<file path="src/rtl/motor_pkg.sv">
// Shared types, request decode and default parameters for the motor PWM
// H-bridge driver.
package motor_pkg;
  localparam int PWM_BITS_DEF    = 8;
  localparam int DEAD_CYCLES_DEF = 16;
  localparam int RAMP_STEP_DEF   = 32;
  localparam int DEAD_CNT_BITS   = 8;

  typedef enum logic [1:0] {OFF, RUN_FWD, RUN_REV, DEAD} chan_state_e;
  typedef enum logic [1:0] {STOP, FWD, REV} req_e;

  // Both directions at once is not a legal request and is treated as STOP.
  function automatic req_e decode_req(input logic fwd, input logic rev);
    if (fwd && !rev) return FWD;
    if (rev && !fwd) return REV;
    return STOP;
  endfunction
endpackage

</file>
<file path="src/rtl/motor_pwm_driver_if.sv">
// Command/drive bundle between the navigation logic and the H-bridge driver.
interface motor_pwm_driver_if
  import motor_pkg::*;
#(
  parameter int PWM_BITS = PWM_BITS_DEF
);
  logic                cmd_a_fwd;
  logic                cmd_a_rev;
  logic                cmd_b_fwd;
  logic                cmd_b_rev;
  logic [PWM_BITS-1:0] duty_max;
  logic                out_a_fwd;
  logic                out_a_rev;
  logic                out_b_fwd;
  logic                out_b_rev;
  logic                busy_a;
  logic                busy_b;
  logic                fault;

  modport master (
    output cmd_a_fwd, cmd_a_rev, cmd_b_fwd, cmd_b_rev, duty_max,
    input  out_a_fwd, out_a_rev, out_b_fwd, out_b_rev, busy_a, busy_b, fault
  );

  modport slave (
    input  cmd_a_fwd, cmd_a_rev, cmd_b_fwd, cmd_b_rev, duty_max,
    output out_a_fwd, out_a_rev, out_b_fwd, out_b_rev, busy_a, busy_b, fault
  );
endinterface

</file>
<file path="src/rtl/hbridge_channel.sv">
// One H-bridge channel: command decode, direction FSM with dead time,
// soft-start duty ramp and registered gate drives.
//
//   state   | meaning
//   OFF     | bridge idle, both legs low
//   RUN_FWD | forward leg PWM-driven, reverse leg low
//   RUN_REV | reverse leg PWM-driven, forward leg low
//   DEAD    | both legs low for DEAD_CYCLES before any new direction
module hbridge_channel
  import motor_pkg::*;
#(
  parameter int PWM_BITS    = PWM_BITS_DEF,
  parameter int DEAD_CYCLES = DEAD_CYCLES_DEF,
  parameter int RAMP_STEP   = RAMP_STEP_DEF
) (
  input  logic                clk,
  input  logic                reset,
  input  logic                cmd_fwd,
  input  logic                cmd_rev,
  input  logic [PWM_BITS-1:0] duty_max,
  input  logic [PWM_BITS-1:0] cnt_next,
  input  logic                wrap,
  output logic                out_fwd,
  output logic                out_rev,
  output logic                busy,
  output logic                illegal
);
  chan_state_e              state_q, state_d;
  logic [DEAD_CNT_BITS-1:0] dead_cnt_q, dead_cnt_d;
  logic [PWM_BITS-1:0]      duty_q, duty_d;
  logic                     out_fwd_q, out_fwd_d;
  logic                     out_rev_q, out_rev_d;
  logic [PWM_BITS:0]        ramp_sum;
  req_e                     req;

  assign req      = decode_req(cmd_fwd, cmd_rev);
  assign illegal  = cmd_fwd & cmd_rev;
  assign ramp_sum = {1'b0, duty_q} + (PWM_BITS+1)'(RAMP_STEP);

  always_ff @(posedge clk) begin
    if (reset) begin
      state_q    <= OFF;
      dead_cnt_q <= '0;
      duty_q     <= '0;
      out_fwd_q  <= 1'b0;
      out_rev_q  <= 1'b0;
    end else begin
      state_q    <= state_d;
      dead_cnt_q <= dead_cnt_d;
      duty_q     <= duty_d;
      out_fwd_q  <= out_fwd_d;
      out_rev_q  <= out_rev_d;
    end
  end

  always_comb begin
    state_d    = state_q;
    dead_cnt_d = dead_cnt_q;
    duty_d     = duty_q;
    unique case (state_q)
      OFF: begin
        if (req == FWD) begin
          state_d = RUN_FWD;
          duty_d  = '0;
        end else if (req == REV) begin
          state_d = RUN_REV;
          duty_d  = '0;
        end
      end
      RUN_FWD, RUN_REV: begin
        if ((state_q == RUN_FWD && req == FWD) || (state_q == RUN_REV && req == REV)) begin
          // Saturating ramp also pulls duty down when duty_max is lowered.
          if (wrap) begin
            duty_d = (ramp_sum > {1'b0, duty_max}) ? duty_max : ramp_sum[PWM_BITS-1:0];
          end
        end else begin
          state_d    = DEAD;
          dead_cnt_d = DEAD_CNT_BITS'(DEAD_CYCLES - 1);
        end
      end
      DEAD: begin
        if (dead_cnt_q == '0) begin
          duty_d = '0;
          if (req == FWD)      state_d = RUN_FWD;
          else if (req == REV) state_d = RUN_REV;
          else                 state_d = OFF;
        end else begin
          dead_cnt_d = dead_cnt_q - DEAD_CNT_BITS'(1);
        end
      end
      default: state_d = OFF;
    endcase
    // Drives are computed from the next state and next count so the
    // registered legs line up with the state they belong to.
    out_fwd_d = (state_d == RUN_FWD) && (cnt_next < duty_d);
    out_rev_d = (state_d == RUN_REV) && (cnt_next < duty_d);
  end

  assign out_fwd = out_fwd_q;
  assign out_rev = out_rev_q;
  assign busy    = (state_q == DEAD);
endmodule

</file>
<file path="src/rtl/motor_pwm_driver.sv">
// Two-channel motor PWM driver: shared PWM counter and sticky fault flag
// around two independent H-bridge channels.
module motor_pwm_driver
  import motor_pkg::*;
#(
  parameter int PWM_BITS    = PWM_BITS_DEF,
  parameter int DEAD_CYCLES = DEAD_CYCLES_DEF,
  parameter int RAMP_STEP   = RAMP_STEP_DEF
) (
  input  logic                     clk,
  input  logic                     reset,
  motor_pwm_driver_if.slave        bus
);
  logic [PWM_BITS-1:0] cnt_q, cnt_d;
  logic                fault_q, fault_d;
  logic                wrap;
  logic                illegal_a, illegal_b;

  assign wrap = (cnt_q == '1);

  always_comb begin
    cnt_d   = cnt_q + PWM_BITS'(1);
    fault_d = fault_q | illegal_a | illegal_b;
  end

  always_ff @(posedge clk) begin
    if (reset) begin
      cnt_q   <= '0;
      fault_q <= 1'b0;
    end else begin
      cnt_q   <= cnt_d;
      fault_q <= fault_d;
    end
  end

  hbridge_channel #(
    .PWM_BITS(PWM_BITS), .DEAD_CYCLES(DEAD_CYCLES), .RAMP_STEP(RAMP_STEP)
  ) u_chan_a (
    .clk(clk), .reset(reset),
    .cmd_fwd(bus.cmd_a_fwd), .cmd_rev(bus.cmd_a_rev),
    .duty_max(bus.duty_max), .cnt_next(cnt_d), .wrap(wrap),
    .out_fwd(bus.out_a_fwd), .out_rev(bus.out_a_rev),
    .busy(bus.busy_a), .illegal(illegal_a)
  );

  hbridge_channel #(
    .PWM_BITS(PWM_BITS), .DEAD_CYCLES(DEAD_CYCLES), .RAMP_STEP(RAMP_STEP)
  ) u_chan_b (
    .clk(clk), .reset(reset),
    .cmd_fwd(bus.cmd_b_fwd), .cmd_rev(bus.cmd_b_rev),
    .duty_max(bus.duty_max), .cnt_next(cnt_d), .wrap(wrap),
    .out_fwd(bus.out_b_fwd), .out_rev(bus.out_b_rev),
    .busy(bus.busy_b), .illegal(illegal_b)
  );

  assign bus.fault = fault_q;
endmodule

</file>
<file path="src/flat_wrapper.sv">
// flat-port wrapper written by rule: the top's interface ports become plain ports
module motor_pwm_driver_flat import motor_pkg::*;
#(
  parameter int PWM_BITS    = PWM_BITS_DEF,
  parameter int DEAD_CYCLES = DEAD_CYCLES_DEF,
  parameter int RAMP_STEP   = RAMP_STEP_DEF
)
  (clk, reset, bus_cmd_a_fwd, bus_cmd_a_rev, bus_cmd_b_fwd, bus_cmd_b_rev, bus_duty_max, bus_out_a_fwd, bus_out_a_rev, bus_out_b_fwd, bus_out_b_rev, bus_busy_a, bus_busy_b, bus_fault);
  motor_pwm_driver_if #(.PWM_BITS(PWM_BITS)) bus_i ();
  input  logic clk;
  input  logic reset;
  input wire logic [$bits(bus_i.cmd_a_fwd)-1:0] bus_cmd_a_fwd;
  input wire logic [$bits(bus_i.cmd_a_rev)-1:0] bus_cmd_a_rev;
  input wire logic [$bits(bus_i.cmd_b_fwd)-1:0] bus_cmd_b_fwd;
  input wire logic [$bits(bus_i.cmd_b_rev)-1:0] bus_cmd_b_rev;
  input wire logic [$bits(bus_i.duty_max)-1:0] bus_duty_max;
  output wire logic [$bits(bus_i.out_a_fwd)-1:0] bus_out_a_fwd;
  output wire logic [$bits(bus_i.out_a_rev)-1:0] bus_out_a_rev;
  output wire logic [$bits(bus_i.out_b_fwd)-1:0] bus_out_b_fwd;
  output wire logic [$bits(bus_i.out_b_rev)-1:0] bus_out_b_rev;
  output wire logic [$bits(bus_i.busy_a)-1:0] bus_busy_a;
  output wire logic [$bits(bus_i.busy_b)-1:0] bus_busy_b;
  output wire logic [$bits(bus_i.fault)-1:0] bus_fault;
  assign bus_i.cmd_a_fwd = bus_cmd_a_fwd;
  assign bus_i.cmd_a_rev = bus_cmd_a_rev;
  assign bus_i.cmd_b_fwd = bus_cmd_b_fwd;
  assign bus_i.cmd_b_rev = bus_cmd_b_rev;
  assign bus_i.duty_max = bus_duty_max;
  assign bus_out_a_fwd = bus_i.out_a_fwd;
  assign bus_out_a_rev = bus_i.out_a_rev;
  assign bus_out_b_fwd = bus_i.out_b_fwd;
  assign bus_out_b_rev = bus_i.out_b_rev;
  assign bus_busy_a = bus_i.busy_a;
  assign bus_busy_b = bus_i.busy_b;
  assign bus_fault = bus_i.fault;
  motor_pwm_driver #(.PWM_BITS(PWM_BITS), .DEAD_CYCLES(DEAD_CYCLES), .RAMP_STEP(RAMP_STEP)) u_core (.clk(clk), .reset(reset), .bus(bus_i));
endmodule
</file>
<file path="config.mk">
export PLATFORM = ihp-sg13g2
export DESIGN_NAME = motor_pwm_driver_flat
export DESIGN_NICKNAME = d
export VERILOG_FILES = /design/src/rtl/motor_pkg.sv /design/src/rtl/motor_pwm_driver_if.sv /design/src/rtl/hbridge_channel.sv /design/src/rtl/motor_pwm_driver.sv /design/src/flat_wrapper.sv
export SDC_FILE = /design/constraint.sdc
export NUM_CORES = 1
export LEC_CHECK = 0
export ABC_AREA = 0
export BUFFER_PORTS_ARGS = -buffer_cell sg13g2_buf_2
export CAP_MARGIN = 0
export CORE_UTILIZATION = 55
export DETAILED_ROUTE_END_ITERATION = 6
export GPL_ROUTABILITY_DRIVEN = 0
export PLACE_DENSITY = 0.78
export SLEW_MARGIN = 20
export SYNTH_ARGS = -nofsm -noshare
export SYNTH_HDL_FRONTEND = slang
export SYNTH_SLANG_ARGS = --single-unit
export TNS_END_PERCENT = 5
</file>
<file path="constraint.sdc">
create_clock -name clk -period 2.1 [get_ports clk]
set_input_delay 0.315 -clock clk [delete_from_list [all_inputs] [get_ports clk]]
set_output_delay 0.315 -clock clk [all_outputs]
set_load 0.005 [all_outputs]
</file>
After elaboration in Yosys (flattened, before gate mapping) --
Cells that the tools add are included.
Storage, ports and cells: memories 0, output and inout bits 7, bits in latches 0, bits in writable memories 0, bits in registers 49, memory bits (read-only) 0
Operators by class: reduce and logical (&&, ||, !) cells 28, mux-type cells 48, div/mod/pow operators 0, order comparisons 4, $mul 0, $add $sub $neg 5, shifts and indexed selects 0, bitwise operators 4, equality and inequality tests 19
Operators by type and width (count):
- $mux W8 | 16
- $pmux W8 S3 | 2
- $mux W2 | 20
- $pmux W8 S2 | 2
- $add A8 B6 Y9 const B | 2
- $gt A9 B8 Y1 | 2
- $eq A2 B2 Y1 const B | 8
- $logic_not A8 Y1 | 2
- $lt A8 B8 Y1 | 2
- $sub A8 B1 Y8 const B | 2
- $eq A2 B1 Y1 const B | 6
- $logic_and A1 B1 Y1 | 12
- $pmux W2 S3 | 2
- $add A8 B1 Y8 const B | 1
- $eq A8 B8 Y1 const B | 1
- $ne A2 B2 Y1 const B | 4
- $mux W1 | 6
- $reduce_and A3 Y1 | 2
- $logic_not A1 Y1 | 4
- $logic_not A2 Y1 | 2
- $reduce_bool A2 Y1 | 2
- $reduce_or A2 Y1 | 2
- $and A1 B1 Y1 | 2
- $logic_or A1 B1 Y1 | 2
- $or A1 B1 Y1 | 2

Longest topological paths before layout --
Gate-level depths: netlist (run 1).
depth in word-level cells 13, mapped depth 14

Hierarchy --
A second synthesis (run 1) with hierarchy kept.
Second synthesis, totals: cell total of the unflattened synthesis 486, area total of the unflattened synthesis 6540.0 µm²
By module, submodules not included:
- hbridge_channel | cells an instance 221, area each 2873.6 µm², instances 2
- motor_pwm_driver | cells an instance 44, area each 792.9 µm², instances 1

Worst setup path after synthesis (run 1) --
OpenSTA, ideal clock, no wires.
path kind input-to-reg, start input bus_cmd_b_fwd, end register u_core.u_chan_b.out_fwd_q, in the netlist u_core.u_chan_b.out_fwd, arrival time 1873 ps, stages 12, path slack 96 ps, buffers on the path 1, setup time 131 ps, cells stage by stage nor2b_2 a22oi_1 nor4_2 and3_1 and3_1 buf_4 mux2_1 a21o_1 a221oi_1 or2_1 a221oi_1 nor3_1
On the way: word-level cells in the longest chain between the ends 13, elaborated cells between the ends (all ways) 28
Ends and longest elaborated chain:
- start: declaration | RTL line flat_wrapper.sv:14 | input wire logic [$bits(bus_i.cmd_b_fwd)-1:0] bus_cmd_b_fwd;
- $logic_not A1 Y1 | RTL line motor_pkg.sv:15 | if (rev && !fwd) return REV;
- $logic_and A1 B1 Y1 | RTL line motor_pkg.sv:15
- $mux W1 (2 in series) | RTL line motor_pkg.sv:15
- $mux W2 | RTL line motor_pkg.sv:16 | return STOP;
- $mux W2 (*) | RTL line motor_pkg.sv:15
- $eq A2 B1 Y1 / $eq A2 B2 Y1 (equally long branches)
- $logic_and A1 B1 Y1 / $mux W2 (equally long branches) | RTL line hbridge_channel.sv:71, hbridge_channel.sv:85
- $logic_or A1 B1 Y1 / $mux W2 (equally long branches) | RTL line hbridge_channel.sv:71, hbridge_channel.sv:84
- $mux W8, or another cell as far along | RTL line hbridge_channel.sv:71 | if ((state_q == RUN_FWD && req == FWD) || (state_q == RUN_REV && req == REV)) begin
- $pmux W8 S3 / $pmux W2 S3 (equally long branches) | RTL line hbridge_channel.sv:60 | unique case (state_q)
- $lt A8 B8 Y1 / $eq A2 B1 Y1 (equally long branches) | RTL line hbridge_channel.sv:95 | out_fwd_d = (state_d == RUN_FWD) && (cnt_next < duty_d);
- $logic_and A1 B1 Y1 (*) | RTL line hbridge_channel.sv:95
- end signal: assignment | RTL line hbridge_channel.sv:51 | out_fwd_q <= out_fwd_d;
- end: declaration | RTL line hbridge_channel.sv:31 | logic out_fwd_q, out_fwd_d;
Every way passes the cells marked *; elsewhere a longest branch is shown, timed or not. The select of a mux whose other input is x is not followed. A chain may end at the register's enable or synchronous reset.

Worst setup path after layout (run 1) --
start register u_core.u_chan_a.duty_q[7], end register u_core.u_chan_a.out_fwd_q, in the netlist u_core.u_chan_a.out_fwd
On the way: word-level cells in the longest chain between the ends 8, elaborated cells between the ends (all ways) 11
Ends and longest elaborated chain:
- start: declaration | RTL line hbridge_channel.sv:30 | logic [PWM_BITS-1:0] duty_q, duty_d;
- start signal: assignment | RTL line hbridge_channel.sv:50 | duty_q <= duty_d;
- $add A8 B6 Y9 | RTL line hbridge_channel.sv:38 | assign ramp_sum = {1'b0, duty_q} + (PWM_BITS+1)'(RAMP_STEP);
- $gt A9 B8 Y1 | RTL line hbridge_channel.sv:74 | duty_d = (ramp_sum > {1'b0, duty_max}) ? duty_max : ramp_sum[PWM_BITS-1:0];
- $mux W8 | RTL line hbridge_channel.sv:74
- $mux W8 | RTL line hbridge_channel.sv:73 | if (wrap) begin
- $mux W8 | RTL line hbridge_channel.sv:71
- $pmux W8 S3 (*) | RTL line hbridge_channel.sv:60
- $lt A8 B8 Y1 (*) | RTL line hbridge_channel.sv:95
- $logic_and A1 B1 Y1 (*) | RTL line hbridge_channel.sv:95
- end signal: assignment | RTL line hbridge_channel.sv:51
- end: declaration | RTL line hbridge_channel.sv:31
Every way passes the cells marked *; elsewhere a longest branch is shown, timed or not.

==> impl_results.html, run 1 <==
<table>
<tr><th>Metric</th><th>Value</th></tr>
<tr><th colspan="2">Outcome</th></tr>
<tr><td>Run status</td><td>finished clean</td></tr>
<tr><th colspan="2">Setup path</th></tr>
<tr><td>Startpoint of the worst-slack reg-to-reg timing path</td><td>u_core.u_chan_a.duty_q[7]</td></tr>
<tr><td>Reg2Reg Depth</td><td>15</td></tr>
<tr><td>Worst path cell trace</td><td>buf_8 &gt; a21o_1 &gt; a221oi_1 &gt; and4_1 &gt; o21ai_1 &gt; a21oi_2 &gt; buf_1 &gt; a221oi_1 &gt; nor2_1 &gt; buf_1 &gt; a21oi_1 &gt; nor4_1 &gt; a221oi_1 &gt; buf_2 &gt; nor3_2</td></tr>
<tr><td>CP delay by family, top</td><td>compound AO/OA/AOI/OAI gates</td></tr>
<tr><td>Worst R2R End</td><td>u_core.u_chan_a.out_fwd</td></tr>
<tr><td>Slowest cell on crit path</td><td>dfrbpq_2</td></tr>
<tr><td>Critical Path RT</td><td>around 2.2 ns</td></tr>
<tr><td>Critical path's largest stage delay</td><td>about 0.21 ns</td></tr>
<tr><td>Worst reg2reg setup slack</td><td>0.002 ns</td></tr>
<tr><td>Cell mode on critical path</td><td>a221oi_1</td></tr>
<tr><td>Type of the worst setup path</td><td>reg -&gt; reg</td></tr>
<tr><td>Startpoint types</td><td>flop</td></tr>
<tr><td>Highest fanout seen on the critical path</td><td>8</td></tr>
<tr><td>CP Buf/Inv Count</td><td>4</td></tr>
<tr><td>Crit path capture type</td><td>flop</td></tr>
<tr><td>Critical Path AT</td><td>~2.2 ns</td></tr>
<tr><th colspan="2">Timing</th></tr>
<tr><td>Setup Viol. Count Final</td><td>0</td></tr>
<tr><td>Slew at the pin with the worst max-slew slack</td><td>approximately 0.27 ns</td></tr>
<tr><td>Max-fanout violation count</td><td>0</td></tr>
<tr><td>Shortest clock period the worst path allows after layout</td><td>about 2.1 ns</td></tr>
<tr><td>Post-Route Setup TNS</td><td>0 ns</td></tr>
<tr><td>Crit share post-route</td><td>around 100%</td></tr>
<tr><td>Unrepaired setup endpoints after global routing</td><td>yes</td></tr>
<tr><td>Max-slew headroom</td><td>approximately nine tenths</td></tr>
<tr><td>Number of pins exceeding their max-slew limit in the final report</td><td>0</td></tr>
<tr><td>Highest clock rate</td><td>approximately 480 MHz</td></tr>
<tr><td>Number of hold violations in the final report</td><td>0</td></tr>
<tr><td>Setup Skew</td><td>around 0.012 ns</td></tr>
<tr><th colspan="2">Floorplan</th></tr>
<tr><td>Initial Utilization</td><td>around 58%</td></tr>
<tr><td>I/O pins</td><td>21</td></tr>
<tr><td>Placement Rows</td><td>28</td></tr>
<tr><td>Die height</td><td>145 um</td></tr>
<tr><td>Die boundary width</td><td>roughly 150 um</td></tr>
<tr><td>Die Footprint</td><td>around 0.021 mm^2</td></tr>
<tr><td>Area of the core</td><td>~0.012 mm^2</td></tr>
<tr><td>Num tapcells</td><td>0</td></tr>
<tr><th colspan="2">Route</th></tr>
<tr><td>Number of DRC violations after detailed-routing iteration 0</td><td>313</td></tr>
<tr><td>Post-DR wirelength/cell</td><td>around 21 um</td></tr>
<tr><td>Routed vias</td><td>~4000</td></tr>
<tr><td>First-pass DRT Iterations</td><td>5</td></tr>
<tr><td>Final routed DRC violation total</td><td>0</td></tr>
<tr><td>Post-detailed-routing wire length</td><td>between 10000 and 15000 um</td></tr>
<tr><td>Via/cell ratio</td><td>roughly 6</td></tr>
<tr><td>Antenna Violating Nets Remaining</td><td>0</td></tr>
<tr><th colspan="2">Clocking</th></tr>
<tr><td>CTS tree</td><td>built</td></tr>
<tr><td>Clock-pin slew on the worst setup and hold paths</td><td>roughly 0.05 ns</td></tr>
<tr><td>Root buffer cell</td><td>buf_4</td></tr>
<tr><td>Number of clock sinks</td><td>just under 50</td></tr>
<tr><td>Number of hold buffers added after cts</td><td>0</td></tr>
<tr><td>Clock latency of the later-clocked register in the worst-skew pair</td><td>0.24 ns</td></tr>
<tr><td>Buffer depth of the longest clock path</td><td>2</td></tr>
<tr><td>TritonCTS Buffers</td><td>9</td></tr>
<tr><td>H-Tree Level Count</td><td>3</td></tr>
<tr><th colspan="2">GRT</th></tr>
<tr><td>Total gr overflow</td><td>0</td></tr>
<tr><td>Total track usage</td><td>roughly 8.7%</td></tr>
<tr><td>Initial antenna violation count</td><td>0</td></tr>
<tr><td>Largest net degree at the start of global routing</td><td>9</td></tr>
<tr><td>Vias in the first global route</td><td>between 3000 and 4000</td></tr>
<tr><td>First-pass GRT wire length</td><td>22000 um</td></tr>
<tr><th colspan="2">Synth</th></tr>
<tr><td>Leading area contributor after synthesis</td><td>dfrbpq_1</td></tr>
<tr><td>Number of standard cells after synthesis</td><td>approximately 490</td></tr>
<tr><td>Number of distinct library cell variants in the gate-level netlist after synthesis</td><td>37</td></tr>
<tr><td>Synthesized area divided by synthesized cell count</td><td>13.6 um^2</td></tr>
<tr><td>Flip-flop and latch count after synthesis</td><td>49</td></tr>
<tr><td>Sequential element share of the synthesized area</td><td>36.0%</td></tr>
<tr><td>Number of warning messages in the yosys log</td><td>1</td></tr>
<tr><td>Cell types occupying the most area after synthesis</td><td>dfrbpq_1 (36%), nor2_1 (6.6%), o21ai_1 (5.4%), a21oi_1 (4.5%), a221oi_1 (4.1%)</td></tr>
<tr><td>Synth Cell Area</td><td>roughly 0.0067 mm^2</td></tr>
<tr><td>Synth top area share</td><td>a little over a third</td></tr>
<tr><th colspan="2">Min path</th></tr>
<tr><td>Startpoint of the tightest hold check path</td><td>reset</td></tr>
<tr><td>Hold-critical path depth</td><td>2</td></tr>
<tr><td>HP Class</td><td>in -&gt; reg</td></tr>
<tr><td>Hold Path Sink</td><td>u_core.u_chan_a.state_q[0]</td></tr>
<tr><th colspan="2">Place</th></tr>
<tr><td>Cells after DPL</td><td>614</td></tr>
<tr><td>Number of buffer cells added on primary ports</td><td>20</td></tr>
<tr><td>Cell area after placement</td><td>~0.0075 mm^2</td></tr>
<tr><td>Estimated wirelength of the detail-placed design</td><td>roughly 10000 um</td></tr>
<tr><th colspan="2">Layout</th></tr>
<tr><td>FF/Latch Area</td><td>about 0.0024 mm^2</td></tr>
<tr><td>Most frequent standard cell in the layout excluding fill and tap cells</td><td>buf_1</td></tr>
<tr><td>Share of final-layout standard cells stronger than drive strength 1</td><td>9.80%</td></tr>
<tr><td>Fill cell count</td><td>around 620</td></tr>
<tr><td>Multi-input gate area in the final layout</td><td>0.00377 mm^2</td></tr>
<tr><td>Final instance area</td><td>between 0.007 and 0.008 mm^2</td></tr>
<tr><td>Ant. Diodes</td><td>0</td></tr>
<tr><td>Final core utilization</td><td>a little under 70%</td></tr>
<tr><td>Number of nets in the layout</td><td>about 650</td></tr>
<tr><td>Area overhead of the layout relative to synthesis</td><td>17.2%</td></tr>
<tr><td>Commonest cells after routing, fill and taps aside</td><td>buf_1 (87), nor2_1 (61), tiehi (49)</td></tr>
<tr><td>Final cell count without fillers</td><td>roughly 640</td></tr>
<tr><th colspan="2">Run</th></tr>
<tr><td>Max-cap check violation count</td><td>0</td></tr>
<tr><th colspan="2">Power</th></tr>
<tr><td>Leak</td><td>265 nW</td></tr>
<tr><td>Areal power density over the cells</td><td>265 mW/mm^2</td></tr>
<tr><td>Power after layout</td><td>roughly 2.1 mW</td></tr>
<tr><td>IR drop worst, VDD</td><td>3.07 mV</td></tr>
</table>
worst max-delay path by stage:
stage | start | end | slack, ns | depth (start not counted)
global placement | bus_duty_max[7] | u_core.u_chan_a.out_fwd | 0.02 | 13
detailed placement | bus_cmd_b_rev | u_core.u_chan_b.out_rev | -0.07 | 12
floorplan | bus_cmd_b_fwd | u_core.u_chan_b.out_fwd | 0.1 | 12
global route | u_core.u_chan_a.duty_q[7] | u_core.u_chan_a.out_fwd | -0.17 | 14
CTS | u_core.u_chan_a.duty_q[6] | u_core.u_chan_a.out_fwd | 0.003 | 13
finish | u_core.u_chan_a.duty_q[7] | u_core.u_chan_a.out_fwd | 0.002 | 15
per-layer routing:
layer	wire [um]	global-route usage, %
Metal5	2	0
Metal4	975	0.282
Metal3	5430	12.5
Metal2	6860	23.3
area by class of cell:
class                   count  area share [%]
tie cells                  49            4.55
clock buffers               9            1.67
repair buffers            119            12.3
multi-input cells         382            48.2
clock inverters             7           0.487
inverters                  28            1.95
flip-flops and latches     49            30.8
repair_timing:
action,in CTS,in global routing
pin swaps,0,16
setup endpoints to repair,1,4
resized for setup,1,15
setup buffers,0,13
sequential cells by signal (all words and copies together) (netlist names):
register and cells:
u_core.cnt_q 8, u_core.u_chan_a.dead_cnt_q 8, u_core.u_chan_a.duty_q 8, u_core.u_chan_b.dead_cnt_q 8
u_core.u_chan_b.duty_q 8, u_core.u_chan_a.state_q 2, u_core.u_chan_b.state_q 2, u_core.bus.fault 1
u_core.u_chan_a.out_fwd 1, u_core.u_chan_a.out_rev 1, u_core.u_chan_b.out_fwd 1, u_core.u_chan_b.out_rev 1
where the power goes:
group	total [mW]	switching, mW	internal [mW]
clock	0.390	0.222	0.168
combinational	0.342	0.207	0.135
sequential	1.34	0.0299	1.31
total	2.07	0.459	1.62
cell families after synthesis:
logic type / after synthesis / share of synthesized area, %
and+or+nand+nor: 235 / 31.5
AOI/OAI and AO/OA: 131 / 20.9
buffers and inverters: 57 / 7.75
DFF: 49 / 36.0
xor gates and xnor gates: 12 / 2.61
muxes: 4 / 1.14
other: 1 / 0.109
stage by stage:
stage | setup slack (ns) | hold slack [ns]
after floorplan | 0.0957 | 0.276
after global placement | 0.0166 | 0.296
after detailed placement | -0.0716 | 0.301
after CTS | 0.00346 | 0.245
after global routing | -0.169 | 0.228
final | 0.00190 | 0.260
Yosys cell counts (all sizes together):
library cell / number
a21o: 16
a21oi: 34
a221oi: 19
a22oi: 22
and2: 9
and3: 4
and4: 3
buf: 29
dfrbpq: 49
inv: 28
mux2: 4
nand2: 35
nand2b: 23
nand3: 16
nand3b: 4
nand4: 6
nor2: 61
nor2b: 26
nor3: 23
nor4: 11
o21ai: 40
or2: 10
or3: 2
or4: 2
tiehi: 1
xnor2: 7
xor2: 5
Note: power is estimated with default switching activity, not from simulation.
==> run 2, diff against run 1 <==
--- a/config.mk
+++ b/config.mk
@@ -8,10 +8,10 @@
 export ABC_AREA = 0
 export BUFFER_PORTS_ARGS = -buffer_cell sg13g2_buf_2
 export CAP_MARGIN = 0
-export CORE_UTILIZATION = 55
+export CORE_UTILIZATION = 56
 export DETAILED_ROUTE_END_ITERATION = 6
 export GPL_ROUTABILITY_DRIVEN = 0
-export PLACE_DENSITY = 0.78
+export PLACE_DENSITY = 0.79
 export SLEW_MARGIN = 20
 export SYNTH_ARGS = -nofsm -noshare
 export SYNTH_HDL_FRONTEND = slang
==> run 2 against run 1 <==
Compared with the run above:
- critical path depth shrank 2
- non-clock buffer count decreased by 3
- cell count fell by 0.47%
- clock skew down 0.0036 ns
- die area fell by 1.4%
- utilization increased by 0.15 points
- hold slack improved by 0.056 ns
- first-iteration DRC count shrank 11%
- via count decreased by 2.5%
- combinational power shrank 2%
- register-to-register slack gained 0.02 ns
- clock power is 2% lower
- largest cell class unchanged
- largest power group unchanged
- highest routed layer unchanged
==> impl_results.html, run 2 (synthesis results as in run 1) <==
<table>
<tr><th>Metric</th><th>Value</th></tr>
<tr><th colspan="2">Timing</th></tr>
<tr><td>Slew at the pin with the worst max-slew slack</td><td>0.337 ns (was 0.274 ns)</td></tr>
<tr><td>Setup Viol. Count Final</td><td>0 (unchanged)</td></tr>
<tr><td>Number of pins exceeding their max-slew limit in the final report</td><td>0 (unchanged)</td></tr>
<tr><td>Unrepaired setup endpoints after global routing</td><td>yes (unchanged)</td></tr>
<tr><td>Crit share post-route</td><td>99.0% (was 99.9%)</td></tr>
<tr><td>Setup Skew</td><td>0.00830 ns (was 0.0119 ns)</td></tr>
<tr><td>Highest clock rate</td><td>481 MHz (was 477 MHz)</td></tr>
<tr><td>Shortest clock period the worst path allows after layout</td><td>2.08 ns (was 2.10 ns)</td></tr>
<tr><td>Post-route setup slack</td><td>0.0202 ns (was 0.00190 ns)</td></tr>
<tr><td>Max-fanout violation count</td><td>0 (unchanged)</td></tr>
<tr><td>Max-slew headroom</td><td>86.5% (was 89.1%)</td></tr>
<tr><td>Number of hold violations in the final report</td><td>0 (unchanged)</td></tr>
<tr><th colspan="2">Route</th></tr>
<tr><td>First-pass DRT Iterations</td><td>5 (unchanged)</td></tr>
<tr><td>Via/cell ratio</td><td>6.05 (was 6.17)</td></tr>
<tr><td>Number of DRC violations after detailed-routing iteration 0</td><td>280 (was 313)</td></tr>
<tr><td>Final routed DRC violation total</td><td>0 (unchanged)</td></tr>
<tr><td>Post-detailed-routing wire length</td><td>13000 um (was 13300 um)</td></tr>
<tr><td>Routed vias</td><td>3872 (was 3970)</td></tr>
<tr><td>Post-DR wirelength/cell</td><td>20.4 um (was 20.6 um)</td></tr>
<tr><td>Antenna Violating Nets Remaining</td><td>0 (unchanged)</td></tr>
<tr><th colspan="2">Setup path</th></tr>
<tr><td>Type of the worst setup path</td><td>reg -&gt; reg (unchanged)</td></tr>
<tr><td>Levels on crit path</td><td>13 (was 15)</td></tr>
<tr><td>Reg2Reg Depth</td><td>13 (was 15)</td></tr>
<tr><td>Startpoint types</td><td>flop (unchanged)</td></tr>
<tr><td>Highest fanout seen on the critical path</td><td>5 (was 8)</td></tr>
<tr><td>Critical Path RT</td><td>2.22 ns (was 2.20 ns)</td></tr>
<tr><td>CP delay by family, top</td><td>compound AO/OA/AOI/OAI gates (unchanged)</td></tr>
<tr><td>Crit path capture type</td><td>flop (unchanged)</td></tr>
<tr><td>CP Buf/Inv Count</td><td>3 (was 4)</td></tr>
<tr><td>Cell mode on critical path</td><td>a221oi_1 (unchanged)</td></tr>
<tr><td>Critical Path AT</td><td>2.20 ns (about the same)</td></tr>
<tr><td>Slowest cell on crit path</td><td>dfrbpq_1 (was dfrbpq_2)</td></tr>
<tr><td>Critical path's largest stage delay</td><td>0.21 ns (about the same)</td></tr>
<tr><td>Worst path cell trace</td><td>and4_1 &gt; nand2_1 &gt; nor3_2 &gt; o21ai_1 &gt; a21o_1 &gt; a22oi_1 &gt; buf_1 &gt; inv_1 &gt; a221oi_1 &gt; a221oi_1 &gt; a221oi_1 &gt; buf_2 &gt; nor3_2 (was buf_8 &gt; a21o_1 &gt; a221oi_1 &gt; and4_1 &gt; o21ai_1 &gt; a21oi_2 &gt; buf_1 &gt; a221oi_1 &gt; nor2_1 &gt; buf_1 &gt; a21oi_1 &gt; nor4_1 &gt; a221oi_1 &gt; buf_2 &gt; nor3_2)</td></tr>
<tr><th colspan="2">Floorplan</th></tr>
<tr><td>Placement Rows</td><td>28 (unchanged)</td></tr>
<tr><td>Initial Utilization</td><td>58.1% (was 57.6%)</td></tr>
<tr><td>Num tapcells</td><td>0 (unchanged)</td></tr>
<tr><td>Die boundary width</td><td>144 um (was 145 um)</td></tr>
<tr><td>Die height</td><td>144 um (was 145 um)</td></tr>
<tr><td>Die Footprint</td><td>0.0208 mm^2 (was 0.0211 mm^2)</td></tr>
<tr><td>Area of the core</td><td>0.0115 mm^2 (was 0.0116 mm^2)</td></tr>
<tr><td>I/O pins</td><td>21 (unchanged)</td></tr>
<tr><th colspan="2">Power</th></tr>
<tr><td>Leak</td><td>259 nW (was 265 nW)</td></tr>
<tr><td>IR drop worst, VDD</td><td>6.06 mV (was 3.07 mV)</td></tr>
<tr><td>Areal power density over the cells</td><td>265 mW/mm^2 (about the same)</td></tr>
<tr><th colspan="2">Place</th></tr>
<tr><td>Number of buffer cells added on primary ports</td><td>20 (unchanged)</td></tr>
<tr><td>Cells after DPL</td><td>618 (was 614)</td></tr>
<tr><td>Estimated wirelength of the detail-placed design</td><td>10500 um (about the same)</td></tr>
<tr><td>Cell area after placement</td><td>0.00751 mm^2 (was 0.00749 mm^2)</td></tr>
<tr><td>Worst slack at placement</td><td>-0.0458 ns (was -0.0716 ns)</td></tr>
<tr><th colspan="2">Clocking</th></tr>
<tr><td>Number of clock sinks</td><td>49 (unchanged)</td></tr>
<tr><td>Buffer depth of the longest clock path</td><td>2 (unchanged)</td></tr>
<tr><td>Clock-pin slew on the worst setup and hold paths</td><td>0.05 ns (about the same)</td></tr>
<tr><td>Clock latency of the later-clocked register in the worst-skew pair</td><td>0.24 ns (about the same)</td></tr>
<tr><td>Root buffer cell</td><td>buf_4 (unchanged)</td></tr>
<tr><td>Number of hold buffers added after cts</td><td>0 (unchanged)</td></tr>
<tr><td>H-Tree Level Count</td><td>3 (unchanged)</td></tr>
<tr><td>CTS tree</td><td>built (unchanged)</td></tr>
<tr><td>TritonCTS Buffers</td><td>9 (unchanged)</td></tr>
<tr><th colspan="2">GRT</th></tr>
<tr><td>Vias in the first global route</td><td>3750 (was 3821)</td></tr>
<tr><td>First-pass GRT wire length</td><td>21700 um (was 22000 um)</td></tr>
<tr><td>Largest net degree at the start of global routing</td><td>9 (unchanged)</td></tr>
<tr><td>Total gr overflow</td><td>0 (unchanged)</td></tr>
<tr><td>Initial antenna violation count</td><td>0 (unchanged)</td></tr>
<tr><td>Total track usage</td><td>8.60% (was 8.67%)</td></tr>
<tr><th colspan="2">Run</th></tr>
<tr><td>Max-cap check violation count</td><td>0 (unchanged)</td></tr>
<tr><th colspan="2">Layout</th></tr>
<tr><td>Ant. Diodes</td><td>0 (unchanged)</td></tr>
<tr><td>Final cell count without fillers</td><td>640 (was 643)</td></tr>
<tr><td>Final core utilization</td><td>67.7% (was 67.5%)</td></tr>
<tr><td>Final instance area</td><td>0.00777 mm^2 (was 0.00782 mm^2)</td></tr>
<tr><td>Fill cell count</td><td>627 (was 623)</td></tr>
<tr><td>Commonest cells after routing, fill and taps aside</td><td>buf_1 (88), nor2_1 (60), tiehi (49) (was buf_1 (87), nor2_1 (61), tiehi (49))</td></tr>
<tr><td>Area overhead of the layout relative to synthesis</td><td>16.5% (was 17.2%)</td></tr>
<tr><td>Number of nets in the layout</td><td>649 (was 652)</td></tr>
<tr><td>Share of final-layout standard cells stronger than drive strength 1</td><td>9.38% (was 9.80%)</td></tr>
<tr><td>Most frequent standard cell in the layout excluding fill and tap cells</td><td>buf_1 (unchanged)</td></tr>
<tr><th colspan="2">Min path</th></tr>
<tr><td>HP Class</td><td>reg -&gt; reg (was in -&gt; reg)</td></tr>
<tr><td>Hold-critical path depth</td><td>2 (unchanged)</td></tr>
<tr><th colspan="2">Outcome</th></tr>
<tr><td>Run status</td><td>finished clean (unchanged)</td></tr>
</table>
## run 2: cell count changes in the layout (fill, tap and decap cells not counted), sizes merged
cell / change
buf: -3
## run 2: report_power, final
group	switching (mW)	total [mW]	internal (mW)
logic	0.204	0.335	0.130
registers	0.0289	1.34	1.31
clock network	0.215	0.383	0.168
total	0.448	2.06	1.61
## run 2: worst reg2reg max path: stages (launching register included)
cell,delay [ns]
dfrbpq_1,0.21
and4_1,0.20
nand2_1,0.12
nor3_2,0.17
o21ai_1,0.13
a21o_1,0.18
a22oi_1,0.22
buf_1,0.15
inv_1,0.04
a221oi_1,0.15
a221oi_1,0.07
a221oi_1,0.17
buf_2,0.12
nor3_2,0.03
## run 2: path summary, 6_finish.rpt
path                                       from                            end  slack, ns
hold reg to reg   u_core.u_chan_a.dead_cnt_q[7]  u_core.u_chan_a.dead_cnt_q[7]       0.32
setup reg to reg                u_core.cnt_q[0]        u_core.u_chan_a.out_rev       0.02
setup / recovery                u_core.cnt_q[0]        u_core.u_chan_a.out_rev       0.02
hold / removal    u_core.u_chan_a.dead_cnt_q[7]  u_core.u_chan_a.dead_cnt_q[7]       0.32
## run 2: per-stage QoR
stage	hold slack, ns	TNS, ns	power, mW
2_1_floorplan	0.276	0	1.61
3_3_place_gp	0.295	0	1.67
3_5_place_dp	0.303	-0.132	1.69
4_1_cts	0.318	0	2.07
5_1_grt	0.313	-0.275	2.16
6_report	0.317	0	2.06
## run 2: area by class of cell
cell class / instances / area [um^2] / area share, %
tie cells: 49 / 356 / 4.58
repair buffers: 116 / 907 / 11.7
clock inverters: 7 / 38.1 / 0.491
multi-input cells: 382 / 3780 / 48.6
inverters: 28 / 152 / 1.96
flip-flops and latches: 49 / 2410 / 31.0
clock buffers: 9 / 131 / 1.68
## run 2: per-layer routing
| metal | wire (um) | up-vias | global-route usage, % |
|---|---|---|---|
| Metal4 | 669 | 2 | 0.0219 |
| Metal1 | - | 2011 | - |
| Metal3 | 5280 | 135 | 12.1 |
| Metal2 | 7080 | 1724 | 23.8 |
| Metal5 | 10 | - | 0 |
## run 2: repair_timing
item,4_1_cts,5_1_grt
endpoints found under the hold margin,0,0
setup endpoints to repair,0,4
resized for setup,0,13
setup buffers,0,6
==> run 3, diff against run 2 <==
--- a/config.mk
+++ b/config.mk
@@ -5,14 +5,14 @@
 export SDC_FILE = /design/constraint.sdc
 export NUM_CORES = 1
 export LEC_CHECK = 0
-export ABC_AREA = 0
+export ABC_AREA = 1
 export BUFFER_PORTS_ARGS = -buffer_cell sg13g2_buf_2
 export CAP_MARGIN = 0
-export CORE_UTILIZATION = 56
+export CORE_UTILIZATION = 65
 export DETAILED_ROUTE_END_ITERATION = 6
 export GPL_ROUTABILITY_DRIVEN = 0
-export PLACE_DENSITY = 0.79
-export SLEW_MARGIN = 20
+export PLACE_DENSITY = 0.88
+export SLEW_MARGIN = 0
 export SYNTH_ARGS = -nofsm -noshare
 export SYNTH_HDL_FRONTEND = slang
 export SYNTH_SLANG_ARGS = --single-unit
==> constraint.sdc (replaced) <==
create_clock -name clk -period 2.6 [get_ports clk]
set_input_delay 0.39 -clock clk [delete_from_list [all_inputs] [get_ports clk]]
set_output_delay 0.39 -clock clk [all_outputs]
set_load 0.005 [all_outputs]
==> run 3 against run 2 <==
Compared with the run above:
- via count is 23% lower
- synthesized cell count is 9.0% lower
- non-clock buffer count shrank 90
- largest power group unchanged
- critical path depth rose by 12
- flip-flop and latch count did not move
- utilization increased by 8.7 points
==> impl_results.html, run 3 <==
<table>
<tr><th>Metric</th><th>Value</th></tr>
<tr><th colspan="2">Synth</th></tr>
<tr><td>Commonest cells in the synthesized netlist</td><td>nand2_1 (82), inv_1 (65), dfrbpq_1 (49) (was nor2_1 (61), dfrbpq_1 (49), o21ai_1 (40))</td></tr>
<tr><td>Synth Cell Area</td><td>0.00577 mm^2 (was 0.00667 mm^2)</td></tr>
<tr><td>Main synth FF type</td><td>dfrbpq_1 (unchanged)</td></tr>
<tr><td>Leading area contributor after synthesis</td><td>dfrbpq_1 (unchanged)</td></tr>
<tr><td>Number of distinct library cell variants in the gate-level netlist after synthesis</td><td>30 (was 37)</td></tr>
<tr><td>Area fraction in compound gates after synthesis</td><td>13.6% (was 20.9%)</td></tr>
<tr><td>Multiplexer fraction of the synthesized cell area</td><td>0% (was 1.14%)</td></tr>
<tr><td>Synth top area share</td><td>41.6% (was 36.0%)</td></tr>
<tr><td>Number of warning messages in the yosys log</td><td>1 (unchanged)</td></tr>
<tr><td>Number of standard cells after synthesis</td><td>445 (was 489)</td></tr>
<tr><td>Cell types occupying the most area after synthesis</td><td>dfrbpq_1 (42%), nand2_1 (10%), inv_1 (6.1%), nor2_1 (5.9%), nand2_2 (4.9%) (was dfrbpq_1 (36%), nor2_1 (6.6%), o21ai_1 (5.4%), a21oi_1 (4.5%), a221oi_1 (4.1%))</td></tr>
<tr><td>Flip-flop and latch count after synthesis</td><td>49 (unchanged)</td></tr>
<tr><td>Synthesized area divided by synthesized cell count</td><td>13.0 um^2 (was 13.6 um^2)</td></tr>
<tr><td>Dominant combinational cell family by area after synthesis</td><td>simple AND/OR/NAND/NOR gates (unchanged)</td></tr>
<tr><td>Most frequently used cell type in the post-synthesis netlist</td><td>nand2_1 (was nor2_1)</td></tr>
<tr><td>Sequential element share of the synthesized area</td><td>41.6% (was 36.0%)</td></tr>
<tr><td>Simple-gate share of the synthesized area</td><td>34.0% (was 31.5%)</td></tr>
<tr><td>Post-synthesis share of cell area spent on xor and xnor gates</td><td>2.26% (was 2.61%)</td></tr>
<tr><th colspan="2">GRT</th></tr>
<tr><td>Total track usage</td><td>8.50% (was 8.60%)</td></tr>
<tr><td>Vias in the first global route</td><td>2887 (was 3750)</td></tr>
<tr><td>Largest net degree at the start of global routing</td><td>9 (unchanged)</td></tr>
<tr><td>Total gr overflow</td><td>0 (unchanged)</td></tr>
<tr><td>Initial antenna violation count</td><td>0 (unchanged)</td></tr>
<tr><td>First-pass GRT wire length</td><td>16200 um (was 21700 um)</td></tr>
<tr><th colspan="2">Floorplan</th></tr>
<tr><td>Die height</td><td>129 um (was 144 um)</td></tr>
<tr><td>Area of the core</td><td>0.00849 mm^2 (was 0.0115 mm^2)</td></tr>
<tr><td>Die boundary width</td><td>129 um (was 144 um)</td></tr>
<tr><td>Initial Utilization</td><td>68.0% (was 58.1%)</td></tr>
<tr><td>Die Footprint</td><td>0.0167 mm^2 (was 0.0208 mm^2)</td></tr>
<tr><td>Placement Rows</td><td>24 (was 28)</td></tr>
<tr><td>I/O pins</td><td>21 (unchanged)</td></tr>
<tr><td>Num tapcells</td><td>0 (unchanged)</td></tr>
<tr><th colspan="2">Power</th></tr>
<tr><td>Leak</td><td>155 nW (was 259 nW)</td></tr>
<tr><td>Power after layout</td><td>1.70 mW (was 2.06 mW)</td></tr>
<tr><td>IR drop worst, VDD</td><td>2.91 mV (was 6.06 mV)</td></tr>
<tr><td>Areal power density over the cells</td><td>262 mW/mm^2 (was 265 mW/mm^2)</td></tr>
<tr><th colspan="2">Timing</th></tr>
<tr><td>Highest clock rate</td><td>473 MHz (was 481 MHz)</td></tr>
<tr><td>Worst hold slack across all endpoints</td><td>0.293 ns (was 0.317 ns)</td></tr>
<tr><td>Max-slew headroom</td><td>91.4% (was 86.5%)</td></tr>
<tr><td>Setup Viol. Count Final</td><td>0 (unchanged)</td></tr>
<tr><td>Slew at the pin with the worst max-slew slack</td><td>0.215 ns (was 0.337 ns)</td></tr>
<tr><td>Setup Skew</td><td>0.00330 ns (was 0.00830 ns)</td></tr>
<tr><td>Post-Route Setup TNS</td><td>0 ns (unchanged)</td></tr>
<tr><td>Number of pins exceeding their max-slew limit in the final report</td><td>0 (unchanged)</td></tr>
<tr><td>Unrepaired setup endpoints after global routing</td><td>no (was yes)</td></tr>
<tr><td>Shortest clock period the worst path allows after layout</td><td>2.12 ns (was 2.08 ns)</td></tr>
<tr><td>Max-fanout violation count</td><td>0 (unchanged)</td></tr>
<tr><td>Number of hold violations in the final report</td><td>0 (unchanged)</td></tr>
<tr><td>Crit share post-route</td><td>81.4% (was 99.0%)</td></tr>
<tr><th colspan="2">Clocking</th></tr>
<tr><td>TritonCTS Buffers</td><td>9 (unchanged)</td></tr>
<tr><td>Number of clock sinks</td><td>49 (unchanged)</td></tr>
<tr><td>Clock-pin slew on the worst setup and hold paths</td><td>0.05 ns (about the same)</td></tr>
<tr><td>CTS tree</td><td>built (unchanged)</td></tr>
<tr><td>H-Tree Level Count</td><td>3 (unchanged)</td></tr>
<tr><td>Post-CTS setup buffer count</td><td>0 (unchanged)</td></tr>
<tr><td>Clock latency of the later-clocked register in the worst-skew pair</td><td>0.23 ns (was 0.24 ns)</td></tr>
<tr><td>Cts repair resizes</td><td>0 (unchanged)</td></tr>
<tr><td>Number of hold buffers added after cts</td><td>0 (unchanged)</td></tr>
<tr><td>Buffer depth of the longest clock path</td><td>2 (unchanged)</td></tr>
<tr><td>Root buffer cell</td><td>buf_4 (unchanged)</td></tr>
<tr><th colspan="2">Route</th></tr>
<tr><td>Post-detailed-routing wire length</td><td>9930 um (was 13000 um)</td></tr>
<tr><td>Number of DRC violations after detailed-routing iteration 0</td><td>291 (was 280)</td></tr>
<tr><td>Post-DR wirelength/cell</td><td>18.7 um (was 20.4 um)</td></tr>
<tr><td>Routed vias</td><td>2978 (was 3872)</td></tr>
<tr><td>First-pass DRT Iterations</td><td>4 (was 5)</td></tr>
<tr><td>Antenna Violating Nets Remaining</td><td>0 (unchanged)</td></tr>
<tr><td>Via/cell ratio</td><td>5.62 (was 6.05)</td></tr>
<tr><td>Final routed DRC violation total</td><td>0 (unchanged)</td></tr>
<tr><th colspan="2">Setup path</th></tr>
<tr><td>Critical Path AT</td><td>2.23 ns (was 2.20 ns)</td></tr>
<tr><td>Startpoint types</td><td>flop (unchanged)</td></tr>
<tr><td>Highest fanout seen on the critical path</td><td>6 (was 5)</td></tr>
<tr><td>Type of the worst setup path</td><td>reg -&gt; reg (unchanged)</td></tr>
<tr><td>Crit path capture type</td><td>flop (unchanged)</td></tr>
<tr><td>Reg2Reg Depth</td><td>25 (was 13)</td></tr>
<tr><td>Critical Path RT</td><td>2.72 ns (was 2.22 ns)</td></tr>
<tr><th colspan="2">Layout</th></tr>
<tr><td>Area overhead of the layout relative to synthesis</td><td>12.2% (was 16.5%)</td></tr>
<tr><td>Commonest cells after routing, fill and taps aside</td><td>nand2_1 (82), inv_1 (72), dfrbpq_1 (49), tiehi (49), nor2_1 (47) (was buf_1 (88), nor2_1 (60), tiehi (49))</td></tr>
<tr><td>Ant. Diodes</td><td>0 (unchanged)</td></tr>
<tr><td>Most frequent standard cell in the layout excluding fill and tap cells</td><td>nand2_1 (was buf_1)</td></tr>
<tr><td>Share of final-layout standard cells stronger than drive strength 1</td><td>16.8% (was 9.38%)</td></tr>
<tr><td>Number of nets in the layout</td><td>539 (was 649)</td></tr>
<tr><th colspan="2">Run</th></tr>
<tr><td>Max-cap check violation count</td><td>0 (unchanged)</td></tr>
<tr><th colspan="2">Outcome</th></tr>
<tr><td>Run status</td><td>finished clean (unchanged)</td></tr>
<tr><th colspan="2">Min path</th></tr>
<tr><td>Hold-critical path depth</td><td>1 (was 2)</td></tr>
<tr><td>HP Class</td><td>reg -&gt; reg (unchanged)</td></tr>
<tr><th colspan="2">Place</th></tr>
<tr><td>Number of buffer cells added on primary ports</td><td>20 (unchanged)</td></tr>
<tr><td>Estimated wirelength of the detail-placed design</td><td>8100 um (was 10500 um)</td></tr>
</table>
==> run 3: cell types whose count changed after synthesis, moves of 14 or more <==
cell / previous run / this run
inv_1: 28 / 65
nor2_1: 61 / 47
o21ai_1: 40 / 22
nand2_2: 1 / 26
nand2b_1: 23 / 6
nand2_1: 34 / 82
a221oi_1: 19 / 5
nor3_1: 22 / 7
nor2b_1: 19 / 4
nor2_2: 0 / 16
==> run 3: where the power goes <==
group | switching (mW) | total, mW | internal, mW
Combinational | 0.199 | 0.293 | 0.0943
Clock | 0.168 | 0.304 | 0.136
Sequential | 0.0253 | 1.10 | 1.08
==> run 3: critical path, cell delays in order, from the launching register on <==
cell	delay (ns)
dfrbpq_1	0.25
nand2_2	0.09
nor3_2	0.14
nand2_2	0.10
nor2_2	0.08
inv_1	0.05
nor2_2	0.06
inv_1	0.04
nor2_2	0.07
inv_2	0.04
nor2_2	0.13
nand2_2	0.12
nand2_1	0.07
nand2_2	0.12
nand2_1	0.06
o21ai_1	0.11
nor2_2	0.06
nor2b_1	0.04
nand2_1	0.04
nand2_1	0.06
nand2_1	0.05
nand2_2	0.05
nand2_2	0.04
nand2_2	0.05
nand2_2	0.04
nor2_2	0.03
==> run 3: final timing paths <==
check	endpoint	start	slack, ns
setup / recovery	u_core.u_chan_b.out_fwd	u_core.cnt_q[0]	0.48
hold / removal	u_core.u_chan_b.dead_cnt_q[7]	u_core.u_chan_b.dead_cnt_q[7]	0.29
setup reg to reg	u_core.u_chan_b.out_fwd	u_core.cnt_q[0]	0.48
hold reg to reg	u_core.u_chan_b.dead_cnt_q[7]	u_core.u_chan_b.dead_cnt_q[7]	0.29
==> run 3: area by class of cell <==
cell class	count	area (um^2)
fill	397	2010
timing repair buffer	26	225
clock inverter	7	38.1
sequential	49	2400
inverter	76	452
multi-input combinational	314	2880
clock buffer	9	131
tie	49	356
==> run 3: per-layer routing <==
layer   share of wire [%]  wire length [um]  track usage, %
Metal4                4.7               466               0
Metal5                  0                 0               0
Metal2                 55              5420            23.0
Metal3                 41              4040            12.3
==> run 3: cell families (layout without fill, tap and decap cells) <==
family                 Yosys count  after routing
AO/OA/AOI/OAI                   78             78
XOR/XNOR                         9              9
buffers and inverters           81            118
flip-flops                      49             49
other                            1             49
AND/OR/NAND/NOR                227            227
==> run 3: per-stage QoR <==
| stage | util [%] | setup WS (ns) | cells | cell area (um^2) |
|---|---|---|---|---|
| after floorplan | - | 0.743 | 493 | 6120 |
| after global placement | 74.3 | 0.407 | 514 | 6310 |
| after detailed placement | 74.3 | 0.328 | 514 | 6310 |
| after CTS | 76.3 | 0.474 | 530 | 6480 |
| after global routing | 76.3 | 0.216 | 530 | 6480 |
| final | 76.3 | 0.484 | 530 | 6480 |
